==> src/rtl/fetch_pkg.sv <==
// Shared types and constants for the instruction fetch stage.
package fetch_pkg;

   localparam int XLEN = 32;
   localparam logic [XLEN-1:0] PC_INC = 32'd4;

   typedef struct packed {
      logic [31:0] instr;
      logic [31:0] pc;
   } fetch_entry_t;

   function automatic logic [XLEN-1:0] word_align(input logic [XLEN-1:0] addr);
      return addr & ~(XLEN'(3));
   endfunction

endpackage

==> src/rtl/fetch_fifo.sv <==
// Synchronous FIFO of {instr, pc} entries; wrap-around pointers carry one
// extra bit so full and empty are distinguished without a separate flag.
module fetch_fifo
   import fetch_pkg::*;
#(
   parameter int DEPTH = 4,
   localparam int AW = $clog2(DEPTH)
) (
   input  logic         clock,
   input  logic         resetN,
   input  logic         flush,
   input  logic         push,
   input  fetch_entry_t pushData,
   input  logic         pop,
   output fetch_entry_t head,
   output logic [AW:0]  count
);

   fetch_entry_t mem_q [DEPTH];
   logic [AW:0] wr_ptr_q, wr_ptr_d;
   logic [AW:0] rd_ptr_q, rd_ptr_d;
   logic        do_push, do_pop;

   assign count   = wr_ptr_q - rd_ptr_q;
   assign do_push = push && !flush;
   assign do_pop  = pop && (count != '0);

   always_comb begin
      wr_ptr_d = wr_ptr_q;
      rd_ptr_d = rd_ptr_q;
      if (flush) begin
         rd_ptr_d = wr_ptr_q;
      end else begin
         if (do_push) wr_ptr_d = wr_ptr_q + 1'b1;
         if (do_pop)  rd_ptr_d = rd_ptr_q + 1'b1;
      end
   end

   always_ff @(posedge clock) begin
      if (!resetN) begin
         wr_ptr_q <= '0;
         rd_ptr_q <= '0;
      end else begin
         wr_ptr_q <= wr_ptr_d;
         rd_ptr_q <= rd_ptr_d;
      end
   end

   // Storage is not reset; occupancy alone decides which entries are live.
   always_ff @(posedge clock) begin
      if (do_push) mem_q[wr_ptr_q[AW-1:0]] <= pushData;
   end

   assign head = mem_q[rd_ptr_q[AW-1:0]];

endmodule

==> src/rtl/instr_fetch_unit.sv <==
// Fetch stage: owns the fetch PC, issues credit-limited word requests and
// buffers in-order responses for the datapath; redirects drop stale returns.
module instr_fetch_unit
   import fetch_pkg::*;
#(
   parameter logic [XLEN-1:0] RESET_PC = 32'h0000_0000,
   parameter int DEPTH   = 4,
   parameter int MAX_OUT = 2,
   localparam int CW = $clog2(DEPTH)
) (
   input  logic        clock,
   input  logic        resetN,
   output logic        memReqValid,
   input  logic        memReqReady,
   output logic [31:0] memReqAddr,
   input  logic        memRespValid,
   input  logic [31:0] memRespData,
   output logic        instrValid,
   input  logic        instrReady,
   output logic [31:0] instr,
   output logic [31:0] instrPc,
   input  logic        redirectValid,
   input  logic [31:0] redirectTarget,
   output logic [CW:0] fifoCount,
   output logic        errStray
);

   localparam int OW = $clog2(MAX_OUT + 1);
   localparam int SW = CW + OW + 2;

   logic [XLEN-1:0] fetch_pc_q, fetch_pc_d;
   logic [XLEN-1:0] resp_pc_q, resp_pc_d;
   logic [OW-1:0]   out_q, out_d;
   logic [OW-1:0]   drop_q, drop_d;
   logic            err_q, err_d;

   logic [CW:0]     fifo_count;
   fetch_entry_t    fifo_head;
   fetch_entry_t    push_entry;
   logic [SW-1:0]   inflight;
   logic            credit_ok, fire, pop, push, resp_tracked;
   logic [XLEN-1:0] target;

   // Entries already buffered plus live (non-stale) requests must fit the FIFO.
   assign inflight  = SW'(fifo_count) + SW'(out_q) - SW'(drop_q);
   assign credit_ok = inflight < SW'(DEPTH);

   assign memReqValid  = resetN && !redirectValid && (out_q < OW'(MAX_OUT)) && credit_ok;
   assign memReqAddr   = resetN ? fetch_pc_q : '0;
   assign fire         = memReqValid && memReqReady;
   assign resp_tracked = memRespValid && (out_q != '0);
   assign push         = resp_tracked && (drop_q == '0) && !redirectValid;
   assign pop          = instrValid && instrReady;
   assign target       = word_align(redirectTarget);
   assign push_entry   = '{instr: memRespData, pc: resp_pc_q};

   always_comb begin
      fetch_pc_d = fetch_pc_q;
      resp_pc_d  = resp_pc_q;
      out_d      = out_q;
      drop_d     = drop_q;
      err_d      = err_q | (memRespValid && (out_q == '0));

      case ({fire, resp_tracked})
         2'b10:   out_d = out_q + OW'(1);
         2'b01:   out_d = out_q - OW'(1);
         default: out_d = out_q;
      endcase

      if (redirectValid) begin
         fetch_pc_d = target;
         resp_pc_d  = target;
         drop_d     = out_q - OW'(resp_tracked);
      end else begin
         if (fire) fetch_pc_d = fetch_pc_q + PC_INC;
         if (push) resp_pc_d  = resp_pc_q + PC_INC;
         if (resp_tracked && (drop_q != '0)) drop_d = drop_q - OW'(1);
      end
   end

   always_ff @(posedge clock) begin
      if (!resetN) begin
         fetch_pc_q <= RESET_PC;
         resp_pc_q  <= RESET_PC;
         out_q      <= '0;
         drop_q     <= '0;
         err_q      <= 1'b0;
      end else begin
         fetch_pc_q <= fetch_pc_d;
         resp_pc_q  <= resp_pc_d;
         out_q      <= out_d;
         drop_q     <= drop_d;
         err_q      <= err_d;
      end
   end

   fetch_fifo #(
      .DEPTH (DEPTH)
   ) u_fifo (
      .clock    (clock),
      .resetN   (resetN),
      .flush    (redirectValid),
      .push     (push),
      .pushData (push_entry),
      .pop      (pop),
      .head     (fifo_head),
      .count    (fifo_count)
   );

   assign fifoCount  = fifo_count;
   assign instrValid = fifo_count != '0;
   assign instr      = instrValid ? fifo_head.instr : '0;
   assign instrPc    = instrValid ? fifo_head.pc : '0;
   assign errStray   = err_q;

endmodule
==> config.mk <==
export PLATFORM = ihp-sg13g2
export DESIGN_NAME = instr_fetch_unit
export DESIGN_NICKNAME = d
export VERILOG_FILES = /design/src/rtl/fetch_pkg.sv /design/src/rtl/fetch_fifo.sv /design/src/rtl/instr_fetch_unit.sv
export SDC_FILE = /design/constraint.sdc
export NUM_CORES = 1
export LEC_CHECK = 0
export BUFFER_PORTS_ARGS = -buffer_cell sg13g2_buf_1
export CAP_MARGIN = 20
export CORE_AREA = 18 18 295 229
export CTS_CLUSTER_DIAMETER = 100
export DETAILED_ROUTE_END_ITERATION = 16
export DIE_AREA = 0 0 313 247
export HOLD_SLACK_MARGIN = 0.1
export PLACE_DENSITY = 0.76
export SLEW_MARGIN = 20
export SYNTH_ARGS = -nofsm -noshare
export SYNTH_HDL_FRONTEND = slang
export SYNTH_SLANG_ARGS = --single-unit
==> constraint.sdc <==
create_clock -name clock -period 1.7 [get_ports clock]
set_input_delay 0.17 -clock clock [delete_from_list [all_inputs] [get_ports clock]]
set_output_delay 0.17 -clock clock [all_outputs]
set_load 0.01 [all_outputs]
# After elaboration in Yosys (flattened, before gate mapping)
# Memories as Yosys holds them, arrays and structs flattened. A register that Yosys moved wholly into a read port is not among the register bits.
# Cells that the tools add are included.
[totals] regBits=75 ramBits=256 output_inout_bits=102 in_bits=70 n_memories=1
[op_classes] n_reduce_logical=25 n_addsub=11 bitwise_logic=3 n_mux=16 n_lt_le_gt_ge=2 eq_ne=2
[mem_list] memory="u_fifo.mem_q" words=4 word_bits=64 rd=1 rd_clocked_by_memory_dff=1 wr=1 line="fetch_fifo.sv:19" source="fetch_entry_t mem_q [DEPTH];"
[ops] op="$mux W32" n=7
[ops] op="$add A32 B3 Y32 const B" n=2
[ops] op="$reduce_bool A2 Y1" n=7
[ops] op="$logic_and A1 B1 Y1" n=12
[ops] op="$mux W2" n=4
[ops] op="$add A3 B1 Y3 const B" n=2
[ops] op="$lt A6 B3 Y1 const B" n=1
[ops] op="$mux W3" n=2
[ops] op="$sub A4 B2 Y5" n=1
[ops] op="$add A3 B2 Y4" n=1
[ops] op="$logic_not A2 Y1" n=2
[ops] op="$pmux W2 S2" n=1
[ops] op="$sub A2 B1 Y2 const B" n=2
[ops] op="$reduce_bool A3 Y1" n=1
[ops] op="$sub A3 B3 Y3" n=1
[ops] op="$add A2 B1 Y2 const B" n=1
[ops] op="$eq A2 B1 Y1 const B" n=1
[ops] op="$eq A2 B2 Y1 const B" n=1
[ops] op="$lt A2 B2 Y1 const B" n=1
[ops] op="$mux W1" n=2
[ops] op="$not A1 Y1" n=2
[ops] op="$reduce_and A2 Y1" n=1
[ops] op="$reduce_or A2 Y1" n=1
[ops] op="$sub A2 B1 Y2" n=1
[ops] op="other kinds (2)" n=2

# Longest topological paths before layout
# Gate-level depths: netlist of the first run.
[depth] ltp_word=8 mapped_depth=12

# Modules after synthesis
# From an unflattened synthesis of the first run, not the netlist that was laid out.
[hier_totals] cells_unflattened=1274 hier_area_um2=30229.2
[modules_own_cells] module="fetch_fifo" cells_per_inst=680 instances=1 seq_area_each_um2=12933.0 area_per_inst_um2=21899.7
[modules_own_cells] module="instr_fetch_unit" cells_per_inst=594 instances=1 seq_area_each_um2=3184.3 area_per_inst_um2=8329.4

# Least setup slack after synthesis of the first run
# No wires, ideal clock.
[synth_timing] kind="reg-to-reg" startpoint="register u_fifo.rd_ptr_q[1]" endpoint="register fetch_pc_q[18]" path_stages_with_launch=11 setup_time_ns=0.135 arrival_ns=1.594 synth_period_minus_slack_ns=1.729 n_path_buf=3 t_required_ns=1.565 slack_ns=-0.029 cell_sequence="dfrbpq_1 buf_16 xnor2_1 xnor2_1 xnor2_1 a221oi_1 buf_4 nor4_2 buf_8 nor3_2 nor4_2"
[synth_via] elab_chain_cells=7
[synth_lines] item="start, declared" line="fetch_fifo.sv:21" source="logic [AW:0] rd_ptr_q, rd_ptr_d;"
[synth_lines] item="start signal, assigned" line="fetch_fifo.sv:45" source="rd_ptr_q <= rd_ptr_d;"
[synth_lines] item="$sub A3 B3 Y3" line="fetch_fifo.sv:24" source="assign count = wr_ptr_q - rd_ptr_q;"
[synth_lines] item="net fifoCount[1]" line="instr_fetch_unit.sv:24" source="output logic [CW:0] fifoCount,"
[synth_lines] item="$add A3 B2 Y4" line="instr_fetch_unit.sv:45" source="assign inflight = SW'(fifo_count) + SW'(out_q) - SW'(drop_q);"
[synth_lines] item="$sub A4 B2 Y5" line="instr_fetch_unit.sv:45"
[synth_lines] item="$lt A6 B3 Y1" line="instr_fetch_unit.sv:46" source="assign credit_ok = inflight < SW'(DEPTH);"
[synth_lines] item="$logic_and A1 B1 Y1" line="instr_fetch_unit.sv:48" source="assign memReqValid = resetN && !redirectValid && (out_q < OW'(MAX_OUT)) && credit_ok;"
[synth_lines] item="$logic_and A1 B1 Y1" line="instr_fetch_unit.sv:50" source="assign fire = memReqValid && memReqReady;"
[synth_lines] item="$reduce_bool A2 Y1 (no line)"
[synth_lines] item="end signal, assigned" line="instr_fetch_unit.sv:89" source="fetch_pc_q <= fetch_pc_d;"
[synth_lines] item="end, declared" line="instr_fetch_unit.sv:31" source="logic [XLEN-1:0] fetch_pc_q, fetch_pc_d;"
# The timed path passes the listed nets, and every way through them passes these cells.
# A chain may end at the register's enable or synchronous reset.

# Worst setup path in the final report of the first run
[layout_timing] startpoint="register u_fifo.rd_ptr_q[0]" endpoint="register fetch_pc_q[16]"
[layout_via] elab_chain_cells=7
[layout_lines] item="$sub A3 B3 Y3" line="fetch_fifo.sv:24"
[layout_lines] item="$add A3 B2 Y4" line="instr_fetch_unit.sv:45"
[layout_lines] item="$sub A4 B2 Y5" line="instr_fetch_unit.sv:45"
[layout_lines] item="$lt A6 B3 Y1" line="instr_fetch_unit.sv:46"
[layout_lines] item="$logic_and A1 B1 Y1" line="instr_fetch_unit.sv:48"
[layout_lines] item="$logic_and A1 B1 Y1" line="instr_fetch_unit.sv:50"
[layout_lines] item="$reduce_bool A2 Y1 (no line)"
# Every way passes these cells.

==> results of run 1 <==
## registers in the layout, summed over array words and instances, names as in the netlist, named ones only
signal           count
u_fifo.mem_q       248
fetch_pc_q          30
resp_pc_q           30
u_fifo.rd_ptr_q      3
u_fifo.wr_ptr_q      3
drop_q               2
out_q                2
errStray             1
## metal layers
layer   vias to the layer above  routed length, um  global-route usage
Metal5                        -                  0                   0
Metal4                        0               1442           0.0009363
Metal2                     5586              30530              0.2283
Metal3                      269              26720              0.1623
Metal1                     6297                  -                   -
## power groups by stage
| stage | clock network (mW) | registers [mW] | logic, mW |
|---|---|---|---|
| 2_1_floorplan | 0 | 11.2 | 1.19 |
| 3_3_place_gp | 0 | 11.3 | 1.56 |
| 3_5_place_dp | 0 | 11.3 | 1.59 |
| 4_1_cts | 6.90 | 11.2 | 1.77 |
| 5_1_grt | 7.17 | 11.3 | 2.04 |
| 6_report | 6.85 | 11.2 | 1.88 |
## path summary, 6_finish.rpt
| check | from | to | slack, ns | cells after the start |
|---|---|---|---|---|
| hold reg to reg | u_fifo.mem_q[3][3] | u_fifo.mem_q[3][3] | 0.28 | 2 |
| hold / removal | redirectTarget[18] | resp_pc_q[18] | 0.13 | 3 |
| setup / recovery | u_fifo.rd_ptr_q[0] | fetch_pc_q[16] | -0.11 | 11 |
| setup reg to reg | u_fifo.rd_ptr_q[0] | fetch_pc_q[16] | -0.11 | 11 |
## cell type report
cell class / count / area, um^2 / area share
Sequential cell: 321 / 15740 / 0.4105
Multi-Input combinational cell: 878 / 12720 / 0.3318
Timing Repair Buffer: 472 / 4913 / 0.1281
Clock buffer: 58 / 2435 / 0.06351
Tie cell: 325 / 2359 / 0.06152
Inverter: 30 / 168.7 / 0.004401
Clock inverter: 1 / 5.443 / 0.0001420
## logic make-up (layout without fill, tap and decap cells)
group / Yosys count / count (layout)
and+or+nand+nor: 398 / 398
DFF: 321 / 321
muxes: 315 / 315
buffers and inverters: 174 / 561
AOI/OAI and AO/OA: 129 / 129
xor gates and xnor gates: 36 / 36
other: 2 / 325
## what timing repair did
action | 4_1_cts | 5_1_grt
pin swaps | 17 | 53
gates resized for setup | 79 | 86
gates cloned | 0 | 0
hold endpoints to repair | 152 | 1
setup endpoints to repair | 86 | 169
setup buffers | 24 | 33
hold buffers | 51 | 1
## metrics by stage
step	cells	utilization	setup slack [ns]	power [mW]	hold slack, ns
finish	2085	0.6670	-0.1054	19.98	0.1266
global route	2085	0.6670	-0.2080	20.49	0.1012
CTS	2054	0.6532	-0.03658	19.91	0.1049
detailed placement	1920	0.5878	-0.06751	12.92	0.2794
global placement	1920	0.5878	-0.01833	12.86	0.2784
floorplan	1698	-	0.01327	12.39	0.2625
## cell usage after synthesis (2+ instances only)
library cell    n
a21o_1          4
and3_1         14
buf_1         116
nor3_1         27
a22oi_1        12
nor2_2          2
nand2b_1       16
nor4_2          9
or3_1           2
nand2_1        65
xor2_1         12
nor3_2          5
nor2_1         44
mux4_1         62
nor2b_1         8
and2_1         96
a221oi_1        8
xnor2_1        24
buf_4           4
dfrbpq_1      321
or2_1           9
nor4_1         12
nand3_1        41
nand4_1        26
or4_1           9
a21oi_1        60
o21ai_1        44
mux2_1        252
inv_1          30
buf_2          20
and4_1          9
nand3b_1        3
buf_8           3
## worst max-delay path, delay by kind of cell, from the launching register on
family / cells / cell delay (ns)
compound gates: 2 / 0.18
xor+xnor: 2 / 0.23
buf+inv: 4 / 0.45
flops: 1 / 0.21
mux: 1 / 0.16
simple gates: 2 / 0.43
==> impl_metrics.toml, run 1 <==
[global_route]
grt_max_degree = 9
grt_usage = 0.09630
overflow = 0
grt_pass1_wl_um = 89620
antenna_found_initial = 0
grt_pass1_vias = 12902

[detailed_routing]
vias_per_cell = 5.828
drtIter0Drc = 565
drc = 0
wl_um = 58700
via_count = 12152
ant_nets = 0
dr.pass1.iters = 4
routedWlPerCell_um = 28.15

[final_layout]
stdcell_area_um2 = 38340
syn2layout_area_growth_pct = 29.36
final_common_cell = "tiehi"
final_cell_mix = "321 x tiehi, 314 x dfrbpq_1, 267 x buf_1"
final_nets = 2148
num_antenna_cells = 0
drive_above_1_share = 0.1276
fillCellCount = 2548

[sta]
fmax_ghz = 0.5539
setup_viol = 80
min_period_ns = 1.805
slew_violations = 0
period_share = 1.062
drv_fanout = 0
tightest_slew_ns = 0.3229
skew_ns = 0.01262
tns_ns = -2.807
slew-limit-headroom = 0.8712
fin_ws_ns = -0.1054
hold_violations = 0
rsz0062_at_grt = "yes"

[power]
switchingPower_mw = 3.306
netSwitchingFraction = 0.1654
power_density_nw_per_um2 = 521.1
p_seq_frac = 0.563
p_leak_nw = 1492
combPwrFrac = 0.094
vdd_drop_max_uv = 8798
p_int_mw = 16.67
clkPwrFrac = 0.343

[synthesis]
synth_area_leaders = "dfrbpq_1 53%, mux2_1 15%, mux4_1 8.0%"
syn-cell-area_um2 = 29640
synth_top_area_frac = 0.5306
yosysTopAreaCell = "dfrbpq_1"
synth_mux_area_frac = 0.2346
synth_warnings = 1
synth_comb_area_leader = "multiplexers"
ys.flop_type = "dfrbpq_1"
synth-compound-area-share = 0.04235
synth-seq-area-share = 0.5306
ys_ff_latch = 321
yosys.area_share.simple = 0.1284
avgSynthCellArea_um2 = 21.56
synth.distinct_cells = 39
synth_cells = 1375
synth-xor-area-share = 0.01763

[clock_tree]
clock-sinks = 321
cts_root_buf = "buf_8"
tritoncts = "built"
htree_levels = 3
cts.clk_slew.worst_paths_ns = 0.03
cts_buffers = 50
clk_latency_ns = 0.33
clockBufferDepth = 3

[placement]
numPortBuffers = 165
placed_area_um2 = 33790
place_hpwl_um = 43650
gp_congestion = 0.5298

[status]
status = "finished with violations"
violations = "negative setup slack"

[worst_setup_path]
crit_fanout = 6
cp.required_ns = 1.90
worstSetupStartpointType = "flip-flop"
worstSetupEndpointType = "flip-flop"
critical_path.cell_chain = "nor2b_2 > buf_2 > xnor2_1 > buf_1 > xnor2_1 > a221oi_1 > buf_1 > or4_1 > buf_2 > a21oi_2 > mux2_1"
worstPathArrival_ns = 2.01
cpMaxStageDelayCell = "or4_1"
worstSetupPathType = "reg2reg"
cp_slowest_stage_delay_ns = 0.31

[flow_run]
max-cap-violations = 0

[die]
tapCellCount = 0
die_h_um = 247
core_region_area_um2 = 57480
dieWidth_um = 313
die_area_um2 = 77310
ioPinCount = 172
initial_core_util = 0.5157
rows = 55

[worst_hold_path]
hold_class = "in2reg"
(Power assumes the default switching activity.)
==> run 2, diff against run 1 <==
--- a/config.mk
+++ b/config.mk
@@ -5,9 +5,10 @@
 export SDC_FILE = /design/constraint.sdc
 export NUM_CORES = 1
 export LEC_CHECK = 0
-export BUFFER_PORTS_ARGS = -buffer_cell sg13g2_buf_1
+export BUFFER_PORTS_ARGS = -buffer_cell sg13g2_buf_2
 export CAP_MARGIN = 20
 export CORE_AREA = 18 18 295 229
+export CTS_BUF_LIST = sg13g2_buf_16
 export CTS_CLUSTER_DIAMETER = 100
 export DETAILED_ROUTE_END_ITERATION = 16
 export DIE_AREA = 0 0 313 247
==> run 2 against run 1 <==
Via count down 1.7%. The run still ends with negative setup slack unresolved. Final cell count down 0.86%. Sequential power about the same. Non-clock buffer count down 18. Global-route usage about the same. First-iteration DRC count down 7.4%. Core utilization up 0.40 points. Highest routed layer is now Metal5. Routed wire length up 0.22%. Register-to-register slack worse by 0.08 ns. Final area up 0.60%. Combinational power about the same.
==> impl_metrics.toml, run 2 (synthesis results as in run 1) <==
[power]
combPwrFrac = 0.092
clkPwrFrac = 0.358
power_density_nw_per_um2 = 529.8
p_int_mw = 17.08
switchingPower_mw = 3.352
vdd_drop_max_uv = 16100
p_leak_nw = 1480
p_seq_frac = 0.551
netSwitchingFraction = 0.1640

[sta]
min_period_ns = 1.886
rsz0062_at_grt = "yes"
slew_violations = 0
tns_ns = -9.161
tightest_slew_ns = 0.2976
drv_fanout = 0
skew_ns = 0.009171
fin_ws_ns = -0.1856
hold_violations = 0
setup_viol = 94
fmax_ghz = 0.5303
slew-limit-headroom = 0.8813
period_share = 1.109

[worst_setup_path]
crit_family = "buffers and inverters"
worstSetupPathType = "reg2reg"
cp_slowest_stage_delay_ns = 0.29
critical_path_buf_inv_count = 8
critical_path.cell_chain = "buf_8 > inv_1 > o21ai_1 > a22oi_1 > buf_2 > buf_2 > buf_1 > buf_1 > nor4_2 > buf_2 > buf_1 > o21ai_1 > nand3_1"
worstPathArrival_ns = 2.04
cp.required_ns = 1.85
cpMaxStageDelayCell = "nor4_2"
crit_fanout = 5
worstSetupEndpointType = "flip-flop"
worstSetupStartpointType = "flip-flop"

[final_layout]
final_common_cell = "tiehi"
final_nets = 2130
num_antenna_cells = 0
syn2layout_area_growth_pct = 30.14
largest_reg_flops = 248
final_cell_mix = "321 x tiehi, 316 x dfrbpq_1, 252 x mux2_1"
drive_above_1_share = 0.1838
postLayoutCoreUtil = 0.6711

[detailed_routing]
dr_wl_metal4_um = 1256
wl_um = 58830
vias_per_cell = 5.776
ant_nets = 0
drc = 0
routedWlPerCell_um = 28.46
drt-metal2-wl_um = 30540
maxUsedRoutingLayer = "Metal5"
dr.pass1.iters = 5
drtIter0Drc = 523
via_count = 11940
route.metal3.wl_um = 27010

[clock_tree]
cts.clk_slew.worst_paths_ns = 0.03
clk_latency_ns = 0.28
cts_buffers = 50
clock-sinks = 321
htree_levels = 3
tritoncts = "built"
clockBufferDepth = 3
cts_root_buf = "buf_16"

[placement]
place_hpwl_um = 43640
numPortBuffers = 165
gp_congestion = 0.5280
dp_slack_ns = -0.09602

[worst_hold_path]
hold_class = "in2reg"

[global_route]
antenna_found_initial = 0
grt_pass1_wl_um = 89830
grt_max_degree = 9
overflow = 0
grt_usage = 0.09657
grt_pass1_vias = 12887

[die]
die_area_um2 = 77310
initial_core_util = 0.5157
tapCellCount = 0
rows = 55
core_region_area_um2 = 57480
ioPinCount = 172
die_h_um = 247
dieWidth_um = 313

[status]
violations = "negative setup slack"
status = "finished with violations"

[flow_run]
max-cap-violations = 0
## run 2: timing repair
item	in CTS	in global routing
hold endpoints to repair	135	0
pin swaps	28	35
cloned	0	0
hold buffers	40	0
setup buffers	25	23
endpoints found under the setup margin	99	189
gates resized for setup	39	59
## run 2: worst paths after layout
check / start / to / slack (ns) / cells after the start
worst max register to register: u_fifo.wr_ptr_q[1] / fetch_pc_q[14] / -0.19 / 13
worst min register to register: u_fifo.mem_q[3][4] / u_fifo.mem_q[3][4] / 0.28 / 2
worst min-delay path: redirectTarget[27] / fetch_pc_q[27] / 0.14 / 3
worst max-delay path: u_fifo.wr_ptr_q[1] / fetch_pc_q[14] / -0.19 / 13
## run 2: layer usage
metal | up-vias | GRT usage
Metal4 | 4 | 0.0004406
Metal1 | 6265 | -
Metal2 | 5448 | 0.2292
Metal3 | 223 | 0.1630
Metal5 | - | 0
## run 2: layout make-up
cell class	count	area (um^2)
clock inverters	1	5.443
repair buffers	454	4932
flip-flops and latches	321	15730
tie cells	325	2359
fillers	2553	18910
inverters	30	163.3
multi-input cells	878	12750
clock buffers	58	2631
## run 2: per-stage QoR
step / instances / hold slack (ns) / power [mW] / area (um^2)
2_1_floorplan: 1698 / 0.2625 / 12.39 / 32000
3_3_place_gp: 1921 / 0.2764 / 12.91 / 34180
3_5_place_dp: 1921 / 0.2726 / 12.97 / 34180
4_1_cts: 2045 / 0.1045 / 20.40 / 37990
5_1_grt: 2067 / 0.1060 / 20.96 / 38570
6_report: 2067 / 0.1370 / 20.44 / 38570
## run 2: worst reg2reg max path, stage delays in order, from the launching register on
cell	delay, ns
dfrbpq_2	0.21
buf_8	0.09
inv_1	0.06
o21ai_1	0.16
a22oi_1	0.14
buf_2	0.11
buf_2	0.10
buf_1	0.10
buf_1	0.10
nor4_2	0.29
buf_2	0.20
buf_1	0.09
o21ai_1	0.07
nand3_1	0.05
## run 2: power groups by stage
stage          registers, mW  clock network [mW]  logic, mW
2_1_floorplan           11.2                   0       1.19
3_3_place_gp            11.3                   0       1.61
3_5_place_dp            11.3                   0       1.64
4_1_cts                 11.2                7.35       1.80
5_1_grt                 11.3                7.63       2.03
6_report                11.3                7.31       1.88
==> run 3, diff against run 2 <==
--- a/config.mk
+++ b/config.mk
@@ -7,13 +7,13 @@
 export LEC_CHECK = 0
 export BUFFER_PORTS_ARGS = -buffer_cell sg13g2_buf_2
 export CAP_MARGIN = 20
-export CORE_AREA = 18 18 295 229
+export CORE_AREA = 18 18 301 233
 export CTS_BUF_LIST = sg13g2_buf_16
 export CTS_CLUSTER_DIAMETER = 100
 export DETAILED_ROUTE_END_ITERATION = 16
-export DIE_AREA = 0 0 313 247
+export DIE_AREA = 0 0 319 251
 export HOLD_SLACK_MARGIN = 0.1
-export PLACE_DENSITY = 0.76
+export PLACE_DENSITY = 0.74
 export SLEW_MARGIN = 20
 export SYNTH_ARGS = -nofsm -noshare
 export SYNTH_HDL_FRONTEND = slang
==> run 3 against run 2 <==
Flip-flop and latch count did not move. Combinational power barely moved. Via count fell by 0.27%. Critical path type unchanged. Clock skew fell by 0.0021 ns. Non-clock buffer count fell by 10. Total power rose by 0.30%. Largest cell class unchanged. Final area rose by 0.75%. Largest power group unchanged. The run still ends with negative setup slack unresolved. Critical path depth rose by 1. Register-to-register slack improved by 0.03 ns. Hold slack improved by 0.0022 ns.
==> impl_metrics.toml, run 3 (synthesis results as in run 1) <==
[status]
status = "finished with violations"
violations = "negative setup slack"

[power]
p_int_mw = 17.11
vdd_drop_max_uv = 7901
switchingPower_mw = 3.387
power_density_nw_per_um2 = 527.4
p_leak_nw = 1623
clkPwrFrac = 0.358
combPwrFrac = 0.093
p_seq_frac = 0.549
netSwitchingFraction = 0.1652

[worst_setup_path]
worstPathArrival_ns = 2.02
worstSetupStartpointType = "flip-flop"
cp.required_ns = 1.86
crit_fanout = 7
worstSetupPathType = "reg2reg"
worstSetupEndpointType = "flip-flop"

[detailed_routing]
wl_um = 59530
route.metal3.wl_um = 27230
dr.pass1.iters = 4
dr_wl_metal4_um = 1102
routedWlPerCell_um = 28.94
drc = 0
drt-metal2-wl_um = 31200
via_count = 11908
ant_nets = 0
vias_per_cell = 5.789
drtIter0Drc = 625

[final_layout]
drive_above_1_share = 0.1915
largest_reg_flops = 248
num_antenna_cells = 0
final_nets = 2120
final_common_cell = "tiehi"
stdcell_area_um2 = 38860
final_cell_mix = "321 x tiehi, 315 x dfrbpq_1, 252 x mux2_1"
syn2layout_area_growth_pct = 31.12

[sta]
skew_ns = 0.007067
whs_ns = 0.1392
fin_ws_ns = -0.1595
hold_violations = 0
setup_viol = 89
period_share = 1.094
min_period_ns = 1.860
rsz0062_at_grt = "yes"
slew-limit-headroom = 0.8827
drv_fanout = 0
fmax_ghz = 0.5378
tightest_slew_ns = 0.2940
slew_violations = 0

[die]
dieWidth_um = 319
tapCellCount = 0
initial_core_util = 0.4953
core_region_area_um2 = 59850
die_h_um = 251
die_area_um2 = 80070
rows = 56
ioPinCount = 172

[global_route]
overflow = 0
grt_pass1_vias = 12871
antenna_found_initial = 0
grt_max_degree = 9
grt_pass1_wl_um = 89870
grt_usage = 0.09457

[clock_tree]
clock-sinks = 321
htree_levels = 3
tritoncts = "built"
cts_buffers = 50
cts.clk_slew.worst_paths_ns = 0.03
clockBufferDepth = 3
clk_latency_ns = 0.28
cts_root_buf = "buf_16"

[placement]
numPortBuffers = 165
place_hpwl_um = 44560
placed_area_um2 = 34340
gp_congestion = 0.5246

[flow_run]
max-cap-violations = 0

[worst_hold_path]
hold_class = "in2reg"
## run 3: cell types whose count changed in the layout (fill, tap and decap cells not counted), moves of 2 or more
cell,delta
buf_1,-18
buf_4,-6
buf_8,+11
a21oi_2,+2
dlygate4sd3_1,+3
buf_2,-5
and2_1,-4
and2_2,+4
a21oi_1,-2
buf_16,+5
## run 3: per-stage QoR
stage / TNS [ns] / setup slack (ns) / cells / utilization / total power, mW
finish: -4.529 / -0.1595 / 2057 / 0.6494 / 20.50
detailed placement: -0.4447 / -0.05624 / 1922 / 0.5739 / 12.97
CTS: -0.3867 / -0.04089 / 2038 / 0.6336 / 20.40
global route: -13.84 / -0.2128 / 2057 / 0.6494 / 21.04
global placement: -0.08384 / -0.02411 / 1922 / 0.5739 / 12.91
floorplan: 0 / 0.01327 / 1698 / - / 12.39
## run 3: final timing paths
check,startpoint,endpoint,slack [ns],depth (start not counted)
setup / recovery,u_fifo.wr_ptr_q[1],fetch_pc_q[6],-0.16,14
hold / removal,redirectTarget[16],resp_pc_q[16],0.14,3
setup reg to reg,u_fifo.wr_ptr_q[1],fetch_pc_q[6],-0.16,14
hold reg to reg,errStray,errStray,0.28,2
## run 3: power by group through the flow
stage | Sequential [mW] | Combinational [mW] | Clock, mW
after detailed placement | 11.3 | 1.65 | 0
after floorplan | 11.2 | 1.19 | 0
after CTS | 11.3 | 1.76 | 7.39
after global routing | 11.3 | 2.07 | 7.67
final | 11.3 | 1.91 | 7.33
after global placement | 11.3 | 1.61 | 0
## run 3: critical path, cell delays in order, from the launching register on
cell and delay (ns):
dfrbpq_2 0.20, buf_8 0.08, buf_1 0.08, nand2b_2 0.11, and3_1 0.13, a22oi_1 0.10
buf_1 0.09, buf_2 0.08, or4_1 0.21, o21ai_1 0.11, buf_2 0.13, buf_8 0.10
buf_1 0.08, mux2_1 0.15, nand2b_1 0.08
## run 3: repair_timing
action                                  CTS  global route
endpoints found under the hold margin   132             0
endpoints found under the setup margin   86           116
setup buffers                            15            19
pin swaps                                13            52
hold buffers                             43             0
gates resized for setup                  31            90
## run 3: area by class of cell
| class | count | area, um^2 |
|---|---|---|
| multi-input cells | 878 | 12760 |
| clock inverters | 1 | 5.443 |
| inverters | 30 | 163.3 |
| fillers | 2736 | 20980 |
| clock buffers | 58 | 2631 |
| tie cells | 325 | 2359 |
| flip-flops and latches | 321 | 15740 |
| repair buffers | 444 | 5204 |
## run 3: metal layers
| metal | GRT usage | vias up | share of wire |
|---|---|---|---|
| Metal1 | - | 6248 | - |
| Metal2 | 0.2281 | 5458 | 0.52 |
| Metal3 | 0.1574 | 202 | 0.46 |
| Metal4 | 0.0005995 | 0 | 0.019 |
| Metal5 | 0 | - | 0 |
